`config.mk`:
```
export PLATFORM = asap7
export DESIGN_NAME = cell_framer_flat
export DESIGN_NICKNAME = d
export VERILOG_FILES = /design/src/rtl/cell_framer_pkg.sv /design/src/rtl/cell_framer_if.sv /design/src/rtl/cell_framer_stat.sv /design/src/rtl/cell_framer.sv /design/src/flat_wrapper.sv
export SDC_FILE = /design/constraint.sdc
export NUM_CORES = 1
export LEC_CHECK = 0
export BUFFER_PORTS_ARGS = -buffer_cell BUFx2_ASAP7_75t_R
export CAP_MARGIN = 30
export CORE_UTILIZATION = 55
export CORNER = BC
export CTS_CLUSTER_SIZE = 40
export DETAILED_ROUTE_END_ITERATION = 16
export GPL_TIMING_DRIVEN = 1
export PLACE_DENSITY = 0.89
export SETUP_SLACK_MARGIN = 40.0
export SLEW_MARGIN = 40
export SYNTH_ARGS = -nofsm -noshare
export SYNTH_HDL_FRONTEND = slang
export SYNTH_SLANG_ARGS = --single-unit
```
`constraint.sdc`:
```
# times in ps, capacitances in fF
create_clock -name clk -period 230 [get_ports clk]
set_input_delay 11.5 -clock clk [delete_from_list [all_inputs] [get_ports clk]]
set_output_delay 11.5 -clock clk [all_outputs]
set_load 5 [all_outputs]
```
`src/rtl/cell_framer_pkg.sv`:
```
// Shared types for the cell framer: FSM state encoding, counter width and a
// counter step helper.
package cell_framer_pkg;

  typedef enum logic [1:0] {
    S_IDLE  = 2'd0,
    S_PASS  = 2'd1,
    S_DISC  = 2'd2,
    S_ABORT = 2'd3
  } state_t;

  localparam int CNT_W = 16;

  function automatic logic [CNT_W-1:0] cnt_add(input logic [CNT_W-1:0] c,
                                               input logic a,
                                               input logic b);
    return c + CNT_W'(a) + CNT_W'(b);
  endfunction

endpackage

```
`src/rtl/cell_framer_if.sv`:
```
// Upstream beat stream and cell-FIFO write port of the cell framer.
// master = framer side, slave = source/FIFO side.
interface cell_framer_if #(
  parameter int DATA_SIZE = 36
);
  logic                 in_vld;
  logic                 in_rdy;
  logic                 in_sop;
  logic                 in_eop;
  logic                 in_err;
  logic [DATA_SIZE-1:0] in_data;
  logic                 wr_vld;
  logic [DATA_SIZE-1:0] wr_data;
  logic                 wr_eoc;
  logic                 wr_drop;
  logic                 wr_afull;

  modport master (
    input  in_vld, in_sop, in_eop, in_err, in_data, wr_afull,
    output in_rdy, wr_vld, wr_data, wr_eoc, wr_drop
  );

  modport slave (
    output in_vld, in_sop, in_eop, in_err, in_data, wr_afull,
    input  in_rdy, wr_vld, wr_data, wr_eoc, wr_drop
  );
endinterface

```
`src/rtl/cell_framer_stat.sv`:
```
// Good-cell and dropped-cell counters of the cell framer, wrapping modulo 2**16.
module cell_framer_stat
  import cell_framer_pkg::*;
(
  input  logic             clk,
  input  logic             rst_n,
  input  logic             eoc,
  input  logic             drop,
  input  logic             afull_rej,
  output logic [CNT_W-1:0] cell_cnt,
  output logic [CNT_W-1:0] drop_cnt
);

  always_ff @(posedge clk or negedge rst_n) begin
    if (!rst_n) begin
      cell_cnt <= '0;
      drop_cnt <= '0;
    end else begin
      cell_cnt <= cnt_add(cell_cnt, eoc & ~drop, 1'b0);
      drop_cnt <= cnt_add(drop_cnt, eoc & drop, afull_rej);
    end
  end

endmodule

```
`src/rtl/cell_framer.sv`:
```
// Cell framer: turns an sop/eop beat stream into length-bounded cells for a
// cell FIFO. Counters are built only when CELL_FRAMER_STAT_EN is defined.
//
//   state | meaning
//   IDLE  | between cells, waiting for an sop beat
//   PASS  | cell admitted, beats written to the FIFO
//   DISC  | discarding beats up to the next eop (afull at sop or oversize)
//   ABORT | one stall cycle replaying the held sop beat after a missing eop
module cell_framer
  import cell_framer_pkg::*;
#(
  parameter int DATA_SIZE = 36,
  parameter int MAX_LEN   = 16,
  parameter int MIN_LEN   = 1,
  parameter int LEN_W     = 8
) (
  input  logic             clk,
  input  logic             rst_n,
  cell_framer_if.master    bus,
  output logic             oversize,
  output logic             orphan,
  output logic [CNT_W-1:0] cell_cnt,
  output logic [CNT_W-1:0] drop_cnt
);

  localparam logic [LEN_W-1:0] MAX_L   = LEN_W'(MAX_LEN);
  localparam logic [LEN_W-1:0] MIN_L   = LEN_W'(MIN_LEN);
  localparam logic             SHORT_1 = (MIN_LEN > 1);
  localparam logic             ONE_MAX = (MAX_LEN <= 1);

  state_t               state, state_d;
  logic [LEN_W-1:0]     len, len_d, len_inc;
  logic                 err_acc, err_d;
  logic [DATA_SIZE-1:0] hold_data, hold_data_d;
  logic                 hold_eop, hold_eop_d;
  logic                 hold_err, hold_err_d;

  logic                 acc;
  logic                 start;
  logic [DATA_SIZE-1:0] src_data;
  logic                 src_eop, src_err;

  logic                 wr_vld_d, wr_eoc_d, wr_drop_d;
  logic [DATA_SIZE-1:0] wr_data_d;
  logic                 oversize_d, orphan_d, afull_rej_d, in_rdy_d;

  assign acc     = bus.in_vld & bus.in_rdy;
  assign len_inc = (len >= MAX_L) ? MAX_L : len + LEN_W'(1);

  always_comb begin
    state_d     = state;
    len_d       = len;
    err_d       = err_acc;
    hold_data_d = hold_data;
    hold_eop_d  = hold_eop;
    hold_err_d  = hold_err;
    wr_vld_d    = 1'b0;
    wr_data_d   = '0;
    wr_eoc_d    = 1'b0;
    wr_drop_d   = 1'b0;
    oversize_d  = 1'b0;
    orphan_d    = 1'b0;
    afull_rej_d = 1'b0;
    start       = 1'b0;
    src_data    = bus.in_data;
    src_eop     = bus.in_eop;
    src_err     = bus.in_err;

    case (state)
      S_IDLE: begin
        if (acc) begin
          if (bus.in_sop) start    = 1'b1;
          else            orphan_d = 1'b1;
        end
      end
      S_DISC: begin
        if (acc) begin
          if (bus.in_sop)      start   = 1'b1;
          else if (bus.in_eop) state_d = S_IDLE;
        end
      end
      S_ABORT: begin
        start    = 1'b1;
        src_data = hold_data;
        src_eop  = hold_eop;
        src_err  = hold_err;
      end
      S_PASS: begin
        if (acc) begin
          if (bus.in_sop) begin
            // Missing eop: close the open cell with a dropped filler beat and
            // replay this sop beat from the hold register next cycle.
            wr_vld_d    = 1'b1;
            wr_eoc_d    = 1'b1;
            wr_drop_d   = 1'b1;
            hold_data_d = bus.in_data;
            hold_eop_d  = bus.in_eop;
            hold_err_d  = bus.in_err;
            state_d     = S_ABORT;
          end else begin
            wr_vld_d  = 1'b1;
            wr_data_d = bus.in_data;
            len_d     = len_inc;
            err_d     = err_acc | bus.in_err;
            if (bus.in_eop) begin
              wr_eoc_d  = 1'b1;
              wr_drop_d = err_acc | bus.in_err | (len_inc < MIN_L);
              state_d   = S_IDLE;
            end else if (len_inc >= MAX_L) begin
              wr_eoc_d   = 1'b1;
              wr_drop_d  = 1'b1;
              oversize_d = 1'b1;
              state_d    = S_DISC;
            end
          end
        end
      end
      default: state_d = S_IDLE;
    endcase

    // Cell start; wr_afull is looked at only here so admitted cells complete.
    if (start) begin
      if (bus.wr_afull) begin
        afull_rej_d = 1'b1;
        state_d     = src_eop ? S_IDLE : S_DISC;
      end else begin
        wr_vld_d  = 1'b1;
        wr_data_d = src_data;
        len_d     = LEN_W'(1);
        err_d     = src_err;
        if (src_eop) begin
          wr_eoc_d  = 1'b1;
          wr_drop_d = src_err | SHORT_1;
          state_d   = S_IDLE;
        end else if (ONE_MAX) begin
          wr_eoc_d   = 1'b1;
          wr_drop_d  = 1'b1;
          oversize_d = 1'b1;
          state_d    = S_DISC;
        end else begin
          state_d = S_PASS;
        end
      end
    end

    in_rdy_d = (state_d != S_ABORT);
  end

  always_ff @(posedge clk or negedge rst_n) begin
    if (!rst_n) begin
      state       <= S_IDLE;
      len         <= '0;
      err_acc     <= 1'b0;
      hold_data   <= '0;
      hold_eop    <= 1'b0;
      hold_err    <= 1'b0;
      bus.in_rdy  <= 1'b0;
      bus.wr_vld  <= 1'b0;
      bus.wr_data <= '0;
      bus.wr_eoc  <= 1'b0;
      bus.wr_drop <= 1'b0;
      oversize    <= 1'b0;
      orphan      <= 1'b0;
    end else begin
      state       <= state_d;
      len         <= len_d;
      err_acc     <= err_d;
      hold_data   <= hold_data_d;
      hold_eop    <= hold_eop_d;
      hold_err    <= hold_err_d;
      bus.in_rdy  <= in_rdy_d;
      bus.wr_vld  <= wr_vld_d;
      bus.wr_data <= wr_data_d;
      bus.wr_eoc  <= wr_eoc_d;
      bus.wr_drop <= wr_drop_d;
      oversize    <= oversize_d;
      orphan      <= orphan_d;
    end
  end

`ifdef CELL_FRAMER_STAT_EN
  cell_framer_stat u_stat (
    .clk       (clk),
    .rst_n     (rst_n),
    .eoc       (wr_vld_d & wr_eoc_d),
    .drop      (wr_drop_d),
    .afull_rej (afull_rej_d),
    .cell_cnt  (cell_cnt),
    .drop_cnt  (drop_cnt)
  );
`else
  logic stat_unused;
  assign stat_unused = afull_rej_d;
  assign cell_cnt    = '0;
  assign drop_cnt    = '0;
`endif

endmodule

```
`src/flat_wrapper.sv`:
```
// flat-port wrapper written by rule: the top's interface ports become plain ports
module cell_framer_flat import cell_framer_pkg::*;
#(
  parameter int DATA_SIZE = 36,
  parameter int MAX_LEN   = 16,
  parameter int MIN_LEN   = 1,
  parameter int LEN_W     = 8
)
  (clk, rst_n, oversize, orphan, cell_cnt, drop_cnt, bus_in_vld, bus_in_sop, bus_in_eop, bus_in_err, bus_in_data, bus_wr_afull, bus_in_rdy, bus_wr_vld, bus_wr_data, bus_wr_eoc, bus_wr_drop);
  cell_framer_if #(.DATA_SIZE(DATA_SIZE)) bus_i ();
  input  logic clk;
  input  logic rst_n;
  output logic oversize;
  output logic orphan;
  output logic [CNT_W-1:0] cell_cnt;
  output logic [CNT_W-1:0] drop_cnt;
  input wire logic [$bits(bus_i.in_vld)-1:0] bus_in_vld;
  input wire logic [$bits(bus_i.in_sop)-1:0] bus_in_sop;
  input wire logic [$bits(bus_i.in_eop)-1:0] bus_in_eop;
  input wire logic [$bits(bus_i.in_err)-1:0] bus_in_err;
  input wire logic [$bits(bus_i.in_data)-1:0] bus_in_data;
  input wire logic [$bits(bus_i.wr_afull)-1:0] bus_wr_afull;
  output wire logic [$bits(bus_i.in_rdy)-1:0] bus_in_rdy;
  output wire logic [$bits(bus_i.wr_vld)-1:0] bus_wr_vld;
  output wire logic [$bits(bus_i.wr_data)-1:0] bus_wr_data;
  output wire logic [$bits(bus_i.wr_eoc)-1:0] bus_wr_eoc;
  output wire logic [$bits(bus_i.wr_drop)-1:0] bus_wr_drop;
  assign bus_i.in_vld = bus_in_vld;
  assign bus_i.in_sop = bus_in_sop;
  assign bus_i.in_eop = bus_in_eop;
  assign bus_i.in_err = bus_in_err;
  assign bus_i.in_data = bus_in_data;
  assign bus_i.wr_afull = bus_wr_afull;
  assign bus_in_rdy = bus_i.in_rdy;
  assign bus_wr_vld = bus_i.wr_vld;
  assign bus_wr_data = bus_i.wr_data;
  assign bus_wr_eoc = bus_i.wr_eoc;
  assign bus_wr_drop = bus_i.wr_drop;
  cell_framer #(.DATA_SIZE(DATA_SIZE), .MAX_LEN(MAX_LEN), .MIN_LEN(MIN_LEN), .LEN_W(LEN_W)) u_core (.clk(clk), .rst_n(rst_n), .bus(bus_i), .oversize(oversize), .orphan(orphan), .cell_cnt(cell_cnt), .drop_cnt(drop_cnt));
endmodule
```
# [Word-level counts from Yosys, hierarchy flattened]
# Index checks and enable logic that the tools add are counted.
[totals] ram_bits=0 ff_bits=91 memories=0 elab_cells=87 out_inout_bits=74 latchBits=0 mem_bits_ro=0 input_bits=43
[classes] bitwise_logic=3 multipliers=0 n_shift=0 n_div=0 n_lt_le_gt_ge=3 eq_ne=4 n_mux=60 n_reduce_logical=3 n_addsub=1
[op_table] operator="36-bit 2-to-1 mux" n=6
[op_table] operator="8-bit 2-to-1 mux" n=6
[op_table] operator="1-bit 2-to-1 mux" n=36
[op_table] operator="2-bit 2-to-1 mux" n=10
[op_table] operator="8-bit by 5-bit greater-or-equal comparator with 1-bit output, second input constant" n=2
[op_table] operator="8-bit by 1-bit adder with 8-bit output, second input constant" n=1
[op_table] operator="8-bit by 1-bit less-than comparator with 1-bit output, second input constant" n=1
[op_table] operator="2-bit equality test, second input constant" n=2
[op_table] operator="2-bit case mux with 2 select lines" n=1
[op_table] operator="3-bit AND reduction" n=1
[op_table] operator="2-bit by 1-bit equality test with 1-bit output, second input constant" n=1
[op_table] operator="2-bit logical NOT" n=1
[op_table] operator="2-bit inequality test, second input constant" n=1
[op_table] operator="1-bit OR" n=2
[op_table] operator="1-bit case mux with 2 select lines" n=1
[op_table] operator="2-bit OR reduction" n=1
[op_table] operator="1-bit bitwise AND" n=1

# [Longest topological paths before layout]
# Gate-level depths: netlist of the first run.
[depth] word_depth=11 ltp_mapped=8 depth_no_buf=5

# [Least setup slack after synthesis of the first run]
# No wires, ideal clock.
[synth_path] kind="register -> register" from="register u_core.bus.in_rdy (netlist name)" to="register u_core.bus.wr_data[25] (netlist name)" n_path_buf=2 path_stages_with_launch=7 period_less_slack_ps=190.0 setup_time_ps=14.5 arrival_time_ps=175.5 slack_ps=40.0 required_time_ps=215.5 cell_sequence="DFFASRHQNx1 -> INVx2 -> AND5x2 -> AO21x2 -> BUFx6f -> BUFx12f -> AND2x4"
[synth_via] elab_chain_len=5 elab_cells_between_ends=7 classes_between="mux (6); bitwise (1)"
[synth_rtl] element="1-bit bitwise AND *" line="cell_framer.sv:47" text="assign acc = bus.in_vld & bus.in_rdy;"
[synth_rtl] element="36-bit 2-to-1 mux" line="cell_framer.sv:89" text="if (acc) begin"
[synth_rtl] element="36-bit 2-to-1 mux" line="cell_framer.sv:69" text="case (state)"
[synth_rtl] element="36-bit 2-to-1 mux" line="cell_framer.sv:123" text="if (bus.wr_afull) begin"
[synth_rtl] element="36-bit 2-to-1 mux *" line="cell_framer.sv:122" text="if (start) begin"
[synth_rtl] element="named net u_core.wr_data_d[25]" line="cell_framer.sv:44" text="logic [DATA_SIZE-1:0] wr_data_d;"
# Mark *: on every way through the listed nets, which the timed path passes. The rest lies on a longest branch.
# A chain may end at the register's enable or synchronous reset.

# [Final worst setup path of the first run]
[layout_path] from="register u_core.state[0]" to="register u_core.bus.wr_data[22] (netlist name)"
[layout_via] elab_chain_len=4 elab_cells_between_ends=10 classes_between="eq/ne (3); mux (5); reduce/logical (2)"
[layout_rtl] element="from (decl)" line="cell_framer.sv:31" text="state_t state, state_d;"
[layout_rtl] element="from (signal assigned)" line="cell_framer.sv:165" text="state <= state_d;"
[layout_rtl] element="2-bit equality test, or another cell as far along" line="cell_framer.sv:69"
[layout_rtl] element="2-bit OR reduction (no line) / 36-bit 2-to-1 mux (equally long branches)"
[layout_rtl] element="1-bit case mux with 2 select lines / 36-bit 2-to-1 mux (equally long branches)" line="cell_framer.sv:69, cell_framer.sv:123"
[layout_rtl] element="36-bit 2-to-1 mux *" line="cell_framer.sv:122"
[layout_rtl] element="named net u_core.wr_data_d[22]" line="cell_framer.sv:44"
# Marked as above.

==> results of run 1 <==
## logic make-up after synthesis
| logic type | count (synthesis) |
|---|---|
| other | 2 |
| buffers and inverters | 108 |
| flip-flops | 91 |
| AND/OR/NAND/NOR | 143 |
| AO/OA/AOI/OAI | 99 |
## cells in the mapped netlist
library cell	instances
AND2x2_ASAP7_75t_R	18
AND2x4_ASAP7_75t_R	20
AND3x1_ASAP7_75t_R	3
AND4x1_ASAP7_75t_R	4
AND5x1_ASAP7_75t_R	2
AND5x2_ASAP7_75t_R	2
AO21x1_ASAP7_75t_R	69
AO21x2_ASAP7_75t_R	1
AO221x1_ASAP7_75t_R	3
AO22x1_ASAP7_75t_R	1
AO32x1_ASAP7_75t_R	4
AO33x2_ASAP7_75t_R	1
AOI211x1_ASAP7_75t_R	1
AOI21x1_ASAP7_75t_R	3
AOI22x1_ASAP7_75t_R	1
BUFx12f_ASAP7_75t_R	2
BUFx2_ASAP7_75t_R	44
BUFx3_ASAP7_75t_R	5
BUFx6f_ASAP7_75t_R	3
DFFASRHQNx1_ASAP7_75t_R	91
INVx1_ASAP7_75t_R	51
INVx2_ASAP7_75t_R	3
NAND2x1_ASAP7_75t_R	11
NOR2x1_ASAP7_75t_R	73
OA211x2_ASAP7_75t_R	4
OA21x2_ASAP7_75t_R	7
OAI21x1_ASAP7_75t_R	3
OAI22x1_ASAP7_75t_R	1
OR2x2_ASAP7_75t_R	2
OR3x1_ASAP7_75t_R	6
OR4x1_ASAP7_75t_R	1
OR5x1_ASAP7_75t_R	1
TIEHIx1_ASAP7_75t_R	1
TIELOx1_ASAP7_75t_R	1
## cell type report
cell class,instances,area (um^2),share of cell area
multi-input combinational,242,23.9,0.272
tap,80,2.33,0.0265
inverter,54,2.42,0.0275
timing repair buffer,228,17.8,0.202
sequential,91,34.5,0.392
clock buffer,13,1.53,0.0174
clock inverter,3,0.233,0.00265
tie,123,5.38,0.0611
## worst max path at each step
stage                                             to                         from  cells after the start  slack, ps
floorplan           u_core.bus.wr_data[25]$_DFF_PN0_  u_core.bus.in_rdy$_DFF_PN0_                      6         42
global placement     u_core.bus.wr_data[9]$_DFF_PN0_    u_core.state[0]$_DFF_PN0_                      6         34
detailed placement   u_core.bus.wr_data[9]$_DFF_PN0_    u_core.state[0]$_DFF_PN0_                      6         30
CTS                  u_core.bus.wr_data[9]$_DFF_PN0_    u_core.state[0]$_DFF_PN0_                      6         41
global route         u_core.bus.wr_data[6]$_DFF_PN0_    u_core.state[0]$_DFF_PN0_                      6         35
finish              u_core.bus.wr_data[22]$_DFF_PN0_    u_core.state[0]$_DFF_PN0_                      6         36
## critical path, stage by stage (launching register included)
cell and delay [ps]:
DFFASRHQNx1_ASAP7_75t_R 53, BUFx3_ASAP7_75t_R 22, OR3x2_ASAP7_75t_R 36, BUFx12f_ASAP7_75t_R 21
NOR2x1_ASAP7_75t_R 11, AO21x1_ASAP7_75t_R 15, AND2x4_ASAP7_75t_R 14
## per-layer routing
layer | vias to the layer above | part of all wire | GRT usage | wire (um)
M6 | 0 | 0 | 0 | 0
M2 | 2684 | 0.30 | 0.199 | 422
M3 | 357 | 0.55 | 0.231 | 762
M5 | 0 | 0.048 | 0.0400 | 67
M1 | 1869 | - | - | -
M4 | 77 | 0.097 | 0.0267 | 135
M7 | - | 0 | 0 | 0
## report_power, final
group          internal (W)  switching (W)  total [W]
clock              0.000170       0.000201   0.000371
sequential         0.000779       0.000153   0.000933
combinational      0.000483       0.000462   0.000945
total               0.00143       0.000816    0.00225
## state kept, by name, summed over array words and instances (netlist names), 2 cells and up
signal / flops
u_core.len: 8
u_core.hold_data: 36
u_core.state: 2
u_core.bus.wr_data: 36
## through the flow
stage / utilization / std cells
2_1_floorplan: - / 564
3_3_place_gp: 0.649 / 687
3_5_place_dp: 0.649 / 687
4_1_cts: 0.742 / 825
5_1_grt: 0.751 / 834
6_report: 0.751 / 834
## what timing repair did
item | 4_1_cts | 5_1_grt
setup buffers | 6 | 7
gates resized for setup | 4 | 4
hold buffers | 116 | 1
cloned | 0 | 1
hold endpoints to repair | 107 | 1
endpoints found under the setup margin | 31 | 45
pin swaps | 2 | 1
==> summary.md, run 1 <==
### Finish
- commonest cells after routing, fill and taps aside: BUFx2_ASAP7_75t_R, DFFASRHQNx1_ASAP7_75t_R, TIEHIx1_ASAP7_75t_R, NOR2x1_ASAP7_75t_R, AO21x1_ASAP7_75t_R
- growth of design area from synthesis to finish: 34.5%
- share of cells above drive strength 1: 0.402
- final standard cell area without fillers: 88.1 um^2
- most common cell after layout, fill and taps aside: BUFx2_ASAP7_75t_R
- fill cell instance count of the final layout: 506
- antenna cells: 0
- number of nets in the final layout: 792

### Drt
- number of nets with antenna violations after routing: 0
- DRC violation count after routing: 0
- ratio of routed vias to standard cells: 5.98
- total number of vias: 4987
- number of iterations in the first detailed-routing pass: 3
- number of violations reported at the end of detailed-routing iteration 0: 139
- wire length after detailed routing: 1390 um
- average wire per cell in the routed design: 1.66 um

### Worst setup path
- path type of the worst setup path: reg2reg
- R2R Path Start: u_core.state[0]$_DFF_PN0_
- logic depth of the worst register-to-register path: 6
- setup slack, reg-to-reg: 36 ps
- Setup crit end kind: flip-flop
- Critical Path AT: 230 ps
- Worst Path Required: 266 ps
- terminus of the critical flop-to-flop path: u_core.bus.wr_data[22]$_DFF_PN0_
- Critical Path Fanout Max: 22
- kind of start point of the critical path: flip-flop

### STA
- Final WS setup: 35.6 ps
- final total negative setup slack: 0 ps
- Tmin final: 194 ps
- FMAX: 5140 MHz
- final worst hold slack: 1.87 ps
- fraction of the cycle the final worst path needs: 0.845
- RSZ-0062 raised after global routing: true
- Final Hold Viols: 0
- headroom to the max-slew limit: 0.724
- # setup viols final: 0
- measured slew at the worst slew-check pin: 88.2 ps
- Final Skew: 4.14 ps
- number of max-slew violations in the final report: 0

### Synth
- post-synth cell types: 34
- Cells after Synth: 443
- proportion of netlist area held by the largest area contributor: 0.527
- post-synthesis cell type with the largest combined area: DFFASRHQNx1_ASAP7_75t_R
- cell types with the largest area share after synthesis: DFFASRHQNx1_ASAP7_75t_R, NOR2x1_ASAP7_75t_R, AO21x1_ASAP7_75t_R
- largest family of logic cells by synthesized area: simple AND/OR/NAND/NOR gates
- share of synthesized cell area in and, or, nand and nor gates: 0.217
- fraction of the mapped netlist area in adder cells: 0
- warning count from the yosys run: 1
- post-synthesis xor/xnor area fraction: 0
- compound-gate portion of the synthesized area: 0.148
- cell area after synthesis: 65.5 um^2
- post-synthesis sequential element count: 91
- mean instance size in the synthesized netlist: 0.148 um^2
- share of synthesized area occupied by flip-flops and latches: 0.527

### Floorplanning
- chip width: 12.9 um
- number of placement rows: 40
- initial standard-cell utilization of the core: 0.559
- die span in y: 12.9 um
- number of top-level design ports: 117
- area of the placeable core: 117 um^2
- full die area: 167 um^2

### Global route
- first-pass GRT wire length: 2220 um
- via count of the first global-routing pass: 4830
- GRT Overall Usage: 0.102
- remaining global-route overflow: 0
- largest net degree at the start of global routing: 44

### Pwr
- leakage power summed over all cells: 42.2 nW
- total power per unit cell area: 25500 mW/mm^2
- total power: 0.00225 W
- worst IR drop on VDD: 12300 uV

### Clock network
- deepest level of the CTS H-tree: 3
- clock insertion delay at the later pin of the skew report: 49 ps
- clock sink count: 91
- total clock buffers created by CTS: 9
- Clock Tree Buf Depth: 2
- clock tree from TritonCTS: done
- clock root buffer master: BUFx4_ASAP7_75t_R
- post-CTS clock slew at the launch and capture registers of the worst setup and hold paths: 21 ps

### Hold path
- class of the most critical hold timing path: in2reg
- Worst Hold Endpoint: u_core.hold_data[34]$_DFFE_PN0P_
- source of the worst hold timing path: bus_in_data[34]
- Hold Path Depth: 4

### Placed design
- total cell area at the placement stage: 76.0 um^2
- weighted congestion reported at the end of routability-driven placement: 0.539
- half-perimeter wire length after placement: 881 um
- count of input and output buffers: 84
- worst setup slack before clock tree synthesis: 29.7 ps

### Run
- max-cap check violation count: 0

### Outcome
- outcome: finished clean

Power figures use the tool's default switching activity.
==> inputs of run 2 (changes only) <==
--- a/config.mk
+++ b/config.mk
@@ -7,12 +7,12 @@
 export LEC_CHECK = 0
 export BUFFER_PORTS_ARGS = -buffer_cell BUFx2_ASAP7_75t_R
 export CAP_MARGIN = 30
-export CORE_UTILIZATION = 55
+export CORE_UTILIZATION = 50
 export CORNER = BC
 export CTS_CLUSTER_SIZE = 40
 export DETAILED_ROUTE_END_ITERATION = 16
 export GPL_TIMING_DRIVEN = 1
-export PLACE_DENSITY = 0.89
+export PLACE_DENSITY = 0.86
 export SETUP_SLACK_MARGIN = 40.0
 export SLEW_MARGIN = 40
 export SYNTH_ARGS = -nofsm -noshare
==> constraint.sdc (replaced) <==
# times in ps, capacitances in fF
create_clock -name clk -period 170 [get_ports clk]
set_input_delay 8.5 -clock clk [delete_from_list [all_inputs] [get_ports clk]]
set_output_delay 8.5 -clock clk [all_outputs]
set_load 5 [all_outputs]
==> run 2 against run 1 <==
  * The run now ends with negative setup slack unresolved
  * Register-to-register slack worse by 51 ps
  * Maximum frequency increased by 5.1%
  * First-iteration DRC count decreased by 37%
  * Setup slack got worse by 51 ps
  * Non-clock buffer count grew 31
  * Sequential share of layout area decreased by 3.2 points
  * Power grew 42%
  * Clock power up 31%
  * Sequential power grew 41%
  * Routed wire length up 4.2%
  * Via count up 3.7%
  * Combinational power up 46%
  * Largest cell class unchanged
==> summary.md, run 2 (same netlist as run 1, synthesis figures left out) <==
### Outcome
- outcome: finished, violations left
- violations in the final reports: negative setup slack

### Clock network
- post-CTS clock slew at the launch and capture registers of the worst setup and hold paths: 19 ps, -2 ps
- clock tree from TritonCTS: done
- clock root buffer master: BUFx4_ASAP7_75t_R
- total clock buffers created by CTS: 9, unchanged
- deepest level of the CTS H-tree: 3, unchanged
- Clock Tree Buf Depth: 2, unchanged
- clock insertion delay at the later pin of the skew report: 49 ps, about the same
- clock sink count: 91, unchanged

### Finish
- antenna cells: 0, unchanged
- share of cells above drive strength 1: 0.476, +0.0739
- most common cell after layout, fill and taps aside: BUFx2_ASAP7_75t_R
- final standard cell area without fillers: 95.9 um^2, +8.9%
- commonest cells after routing, fill and taps aside: BUFx2_ASAP7_75t_R, DFFASRHQNx1_ASAP7_75t_R, TIEHIx1_ASAP7_75t_R, AO21x1_ASAP7_75t_R, BUFx3_ASAP7_75t_R
- count of non-filler cells in the finished layout: 868, +4.1%
- largest registers: u_core.bus.wr_data: 36 flops, u_core.hold_data: 36 flops, u_core.len: 8 flops
- number of nets in the final layout: 823, +3.9%
- growth of design area from synthesis to finish: 46.4%

### Placed design
- total cell area at the placement stage: 78.5 um^2, +3.2%
- half-perimeter wire length after placement: 875 um, -0.76%
- count of input and output buffers: 84, unchanged
- Placed Instances: 712, +3.6%
- weighted congestion reported at the end of routability-driven placement: 0.543, +0.78%

### Pwr
- internal cell power: 0.00202 W, +41%
- clock share of power: 0.152, -0.013
- switching fraction of total power: 0.366, +0.00351
- part of the total power dissipated in combinational logic: 0.434, +0.014
- total power per unit cell area: 33300 mW/mm^2, +30%
- total net switching power: 0.00117 W, +43%
- part of the total power dissipated in sequential elements: 0.414, about the same
- leakage power summed over all cells: 52.5 nW, +24%
- worst IR drop on VDD: 10500 uV, -14%

### STA
- # setup viols final: 80, +80
- RSZ-0062 raised after global routing: true
- number of max-slew violations in the final report: 0, unchanged
- fraction of the cycle the final worst path needs: 1.09, +0.243
- measured slew at the worst slew-check pin: 96.7 ps, +8.49 ps
- FMAX: 5410 MHz, +5.1%
- headroom to the max-slew limit: 0.698, -0.0265
- final total negative setup slack: -730 ps, -730 ps
- Final Hold Viols: 0, unchanged
- Final Skew: 3.28 ps, -0.857 ps
- Tmin final: 185 ps, -9.40 ps
- Final WS setup: -15.0 ps, -50.6 ps

### Hold path
- Hold Path Depth: 5, +1
- source of the worst hold timing path: bus_wr_afull
- Worst Hold Endpoint: u_core.err_acc$_DFF_PN0_
- class of the most critical hold timing path: in2reg

### Drt
- ratio of routed vias to standard cells: 5.96, -0.37%
- wire length after detailed routing: 1450 um, +4.2%
- total number of vias: 5171, +3.7%
- average wire per cell in the routed design: 1.66 um, +0.10%
- number of iterations in the first detailed-routing pass: 4, +1
- number of violations reported at the end of detailed-routing iteration 0: 87, -37%
- number of nets with antenna violations after routing: 0, unchanged
- DRC violation count after routing: 0, unchanged

### Floorplanning
- full die area: 181 um^2, +8.4%
- number of placement rows: 42, +5.0%
- area of the placeable core: 129 um^2, +10%
- number of top-level design ports: 117, unchanged
- chip width: 13.4 um, +4.1%
- die span in y: 13.4 um, +4.1%
- initial standard-cell utilization of the core: 0.507, -0.0518

### Global route
- first-pass GRT wire length: 2270 um, +2.3%
- GRT Overall Usage: 0.0980, -0.00390
- remaining global-route overflow: 0, unchanged
- largest net degree at the start of global routing: 48, +9.1%
- via count of the first global-routing pass: 4980, +3.1%

### Worst setup path
- terminus of the critical flop-to-flop path: u_core.hold_data[7]$_DFFE_PN0P_
- setup slack, reg-to-reg: -15 ps, -51 ps
- logic depth of the worst register-to-register path: 5, -1
- Critical Path AT: 221 ps, -9 ps
- R2R Path Start: u_core.state[1]$_DFF_PN0_
- Setup crit end kind: flip-flop
- Critical Path Fanout Max: 8, -64%
- kind of start point of the critical path: flip-flop
- Worst Path Required: 206 ps, -60 ps
- path type of the worst setup path: reg2reg

### Run
- max-cap check violation count: 0, unchanged

-- run 2: changes by cell type in the layout (fill, tap and decap cells not counted), moves of 4 or more --
cell / before / now
BUFx2_ASAP7_75t_R: 203 / 173
AND2x2_ASAP7_75t_R: 18 / 11
BUFx3_ASAP7_75t_R: 18 / 55
NAND2x1_ASAP7_75t_R: 11 / 7
NOR2x1_ASAP7_75t_R: 73 / 39
NAND2x2_ASAP7_75t_R: 0 / 4
BUFx6f_ASAP7_75t_R: 2 / 21
AND2x4_ASAP7_75t_R: 20 / 27
NOR2x2_ASAP7_75t_R: 0 / 34
-- run 2: worst max-delay path by stage --
stage | to | start | cells past startpoint
after global placement | u_core.bus.wr_data[6]$_DFF_PN0_ | u_core.state[0]$_DFF_PN0_ | 5
final | u_core.hold_data[7]$_DFFE_PN0P_ | u_core.state[1]$_DFF_PN0_ | 5
after detailed placement | u_core.bus.wr_data[6]$_DFF_PN0_ | u_core.state[0]$_DFF_PN0_ | 6
after floorplan | u_core.bus.wr_data[10]$_DFF_PN0_ | u_core.bus.in_rdy$_DFF_PN0_ | 6
after CTS | u_core.bus.wr_data[6]$_DFF_PN0_ | u_core.state[0]$_DFF_PN0_ | 6
after global routing | u_core.bus.wr_data[21]$_DFF_PN0_ | u_core.state[0]$_DFF_PN0_ | 6
-- run 2: power groups by stage --
stage | registers [W] | clock network (W) | logic [W]
floorplan | 0.00125 | 0 | 0.000914
global placement | 0.00127 | 0 | 0.00109
detailed placement | 0.00127 | 0 | 0.00110
CTS | 0.00128 | 0.000492 | 0.00125
global route | 0.00133 | 0.000510 | 0.00143
finish | 0.00132 | 0.000485 | 0.00138
-- run 2: metal layers --
metal / vias up / routed length, um / global-route usage
M3: 374 / 783 / 0.215
M4: 87 / 150 / 0.0320
M2: 2780 / 453 / 0.193
M6: 0 / 0 / 0
M5: 0 / 58 / 0.0392
M7: - / 0 / 0
M1: 1930 / - / -
-- run 2: stage by stage --
step                 util  hold WS [ps]  total power (W)  setup slack, ps
CTS                 0.715          1.08          0.00303            -10.8
floorplan               -         -8.40          0.00217            -15.7
global route        0.742         0.407          0.00328            -18.0
global placement    0.608          13.4          0.00235            -4.05
finish              0.742          1.98          0.00319            -15.0
detailed placement  0.608          13.3          0.00237            -6.89
-- run 2: timing repair --
action / CTS / global route
hold buffers: 121 / 0
setup buffers: 5 / 5
gates cloned: 6 / 4
endpoints found under the setup margin: 91 / 125
endpoints found under the hold margin: 151 / 0
gates resized for setup: 47 / 80
pin swaps: 17 / 14
-- run 2: critical path, stage by stage, from the launching register on --
cell                     delay (ps)
DFFASRHQNx1_ASAP7_75t_R          54
BUFx6f_ASAP7_75t_R               18
AND5x2_ASAP7_75t_R               38
BUFx6f_ASAP7_75t_R               21
BUFx12f_ASAP7_75t_R              18
AO21x1_ASAP7_75t_R               16
-- run 2: area by class of cell --
class / instances / area, um^2
sequential: 91 / 34.5
fill: 547 / 33.3
multi-input combinational: 242 / 26.8
timing repair buffer: 259 / 22.6
tie: 123 / 5.38
inverter: 54 / 2.49
tap: 84 / 2.45
clock buffer: 14 / 1.59
clock inverter: 1 / 0.0875
==> inputs of run 3 (changes only) <==
--- a/config.mk
+++ b/config.mk
@@ -12,6 +12,7 @@
 export CTS_CLUSTER_SIZE = 40
 export DETAILED_ROUTE_END_ITERATION = 16
 export GPL_TIMING_DRIVEN = 1
+export MAX_ROUTING_LAYER = M5
 export PLACE_DENSITY = 0.86
 export SETUP_SLACK_MARGIN = 40.0
 export SLEW_MARGIN = 40
==> run 3 against run 2 <==
  * The flow still finishes with violations (negative setup slack)
  * Register-to-register slack improved by 5 ps
  * Sequential cell count unchanged
  * Clock power grew 2%
  * Critical path type unchanged
  * Highest routed layer unchanged
==> summary.md, run 3 (same netlist as run 1, synthesis figures left out) <==
### Placed design
- weighted congestion reported at the end of routability-driven placement: 0.595, +9.7%
- count of input and output buffers: 84, unchanged
- Placed Instances: 709, -0.42%
- half-perimeter wire length after placement: 891 um, +1.9%
- total cell area at the placement stage: 78.1 um^2, -0.48%

### STA
- Final Skew: 3.05 ps, -0.234 ps
- number of max-slew violations in the final report: 0, unchanged
- FMAX: 5560 MHz, +2.9%
- # setup viols final: 66, -18%
- Final WS setup: -9.77 ps, +5.22 ps
- fraction of the cycle the final worst path needs: 1.06, -0.0307
- measured slew at the worst slew-check pin: 86.0 ps, -10.7 ps
- headroom to the max-slew limit: 0.731, +0.0336
- Tmin final: 180 ps, -5.22 ps
- final total negative setup slack: -341 ps, +389 ps
- Final Hold Viols: 0, unchanged
- RSZ-0062 raised after global routing: true
- final worst hold slack: 3.07 ps, +1.09 ps

### Clock network
- Clock Tree Buf Depth: 2, unchanged
- total clock buffers created by CTS: 9, unchanged
- post-CTS clock slew at the launch and capture registers of the worst setup and hold paths: 20 ps, about the same
- clock root buffer master: BUFx4_ASAP7_75t_R
- clock sink count: 91, unchanged
- clock insertion delay at the later pin of the skew report: 48 ps, about the same
- deepest level of the CTS H-tree: 3, unchanged
- clock tree from TritonCTS: done

### Worst setup path
- most used cell, CP: BUFx3_ASAP7_75t_R
- Critical Path Fanout Max: 6, -2
- Largest delay share family, worst path: compound AO/OA/AOI/OAI gates
- Setup crit end kind: flip-flop
- Critical Path AT: 224 ps, +3 ps
- biggest cell delay along the critical path: 45 ps, -9 ps
- path type of the worst setup path: reg2reg
- crit path buf inv count: 2, -1
- kind of start point of the critical path: flip-flop
- sequence of cells on the critical path: BUFx3 -> AND2x2 -> AO32x1 -> AO21x2 -> BUFx3 -> OA211x2
- Slowest-stage cell, CP: DFFASRHQNx1_ASAP7_75t_R
- Worst Path Required: 214 ps, +8 ps

### Floorplanning
- number of placement rows: 42, unchanged
- initial standard-cell utilization of the core: 0.507, unchanged
- number of top-level design ports: 117, unchanged
- full die area: 181 um^2, unchanged
- chip width: 13.4 um, unchanged
- area of the placeable core: 129 um^2, unchanged
- die span in y: 13.4 um, unchanged

### Drt
- wire length after detailed routing: 1520 um, +5.0%
- ratio of routed vias to standard cells: 5.94, -0.32%
- average wire per cell in the routed design: 1.73 um, +4.0%
- total number of vias: 5202, +0.60%
- number of iterations in the first detailed-routing pass: 3, -1
- number of violations reported at the end of detailed-routing iteration 0: 207, +140%
- DRC violation count after routing: 0, unchanged
- number of nets with antenna violations after routing: 0, unchanged

### Outcome
- violations in the final reports: negative setup slack
- outcome: finished, violations left

### Finish
- growth of design area from synthesis to finish: 49.9%
- count of non-filler cells in the finished layout: 876, +0.92%
- commonest cells after routing, fill and taps aside: BUFx2_ASAP7_75t_R, DFFASRHQNx1_ASAP7_75t_R, TIEHIx1_ASAP7_75t_R, AO21x1_ASAP7_75t_R, INVx1_ASAP7_75t_R
- share of cells above drive strength 1: 0.485, +0.00908
- antenna cells: 0, unchanged
- most common cell after layout, fill and taps aside: BUFx2_ASAP7_75t_R
- number of nets in the final layout: 830, +0.85%
- largest registers: u_core.bus.wr_data: 36 flops, u_core.hold_data: 36 flops, u_core.len: 8 flops
- final standard cell area without fillers: 98.2 um^2, +2.4%

### Global route
- largest net degree at the start of global routing: 48, unchanged
- via count of the first global-routing pass: 5115, +2.7%
- GRT Overall Usage: 0.131, +0.0331
- first-pass GRT wire length: 2360 um, +3.8%
- remaining global-route overflow: 0, unchanged

### Run
- max-cap check violation count: 0, unchanged

### Pwr
- worst IR drop on VDD: 11100 uV, +5.8%
- total power per unit cell area: 33100 mW/mm^2, -0.50%
- leakage power summed over all cells: 55.9 nW, +6.5%

### Hold path
- class of the most critical hold timing path: in2reg

==> run 3: power breakdown <==
part	switching, W	internal (W)
Clock	0.000279	0.000218
Sequential	0.000262	0.00105
Combinational	0.000665	0.000771
Total	0.00121	0.00204
==> run 3: per-stage QoR <==
step	power, W	util	worst slack (ps)
floorplan	0.00217	-	-15.7
global placement	0.00234	0.605	-3.76
detailed placement	0.00237	0.605	-7.55
CTS	0.00310	0.735	-9.75
global route	0.00334	0.760	-11.8
finish	0.00325	0.760	-9.77
==> run 3: layout make-up <==
class                   instances  area, um^2
flip-flops and latches         91        34.5
multi-input cells             242        27.4
well taps                      84        2.45
clock inverters                 3       0.248
repair buffers                266        24.2
inverters                      54        2.49
fillers                       510        31.0
clock buffers                  13        1.47
tie cells                     123        5.38
==> run 3: worst paths after layout <==
| path | startpoint | endpoint | slack, ps | cells after the start |
|---|---|---|---|---|
| worst max-delay path | u_core.state[0]$_DFF_PN0_ | u_core.bus.wr_data[30]$_DFF_PN0_ | -10 | 6 |
| worst min-delay path | bus_wr_afull | u_core.err_acc$_DFF_PN0_ | 3 | 5 |
| worst max register to register | u_core.state[0]$_DFF_PN0_ | u_core.bus.wr_data[30]$_DFF_PN0_ | -10 | 6 |
| worst min register to register | u_core.len[7]$_DFF_PN0_ | u_core.len[7]$_DFF_PN0_ | 42 | 1 |
| max in group asynchronous | rst_n | u_core.bus.wr_data[24]$_DFF_PN0_ | 127 | 5 |
| min in group asynchronous | rst_n | u_core.hold_data[0]$_DFFE_PN0P_ | 5 | 5 |
==> run 3: metal layers <==
metal  routed length [um]  track usage  vias to the layer above
M3                    811        0.218                      384
M2                    489        0.206                     2784
M7                      0            -                        -
M1                      -            -                     1945
M6                      0            -                        0
M4                    139       0.0220                       89
M5                     76       0.0445                        0
==> run 3: repair_timing <==
action	in CTS	in global routing
setup buffers	9	7
gates cloned	11	3
gates resized for setup	83	60
endpoints found under the hold margin	150	0
hold buffers	121	0
setup endpoints to repair	91	116
pin swaps	18	11
==> run 3: worst min-delay path: stages <==
cell	delay, ps
BUFx2_ASAP7_75t_R	10
BUFx2_ASAP7_75t_R	15
OR3x1_ASAP7_75t_R	12
INVx1_ASAP7_75t_R	4
AO221x1_ASAP7_75t_R	15
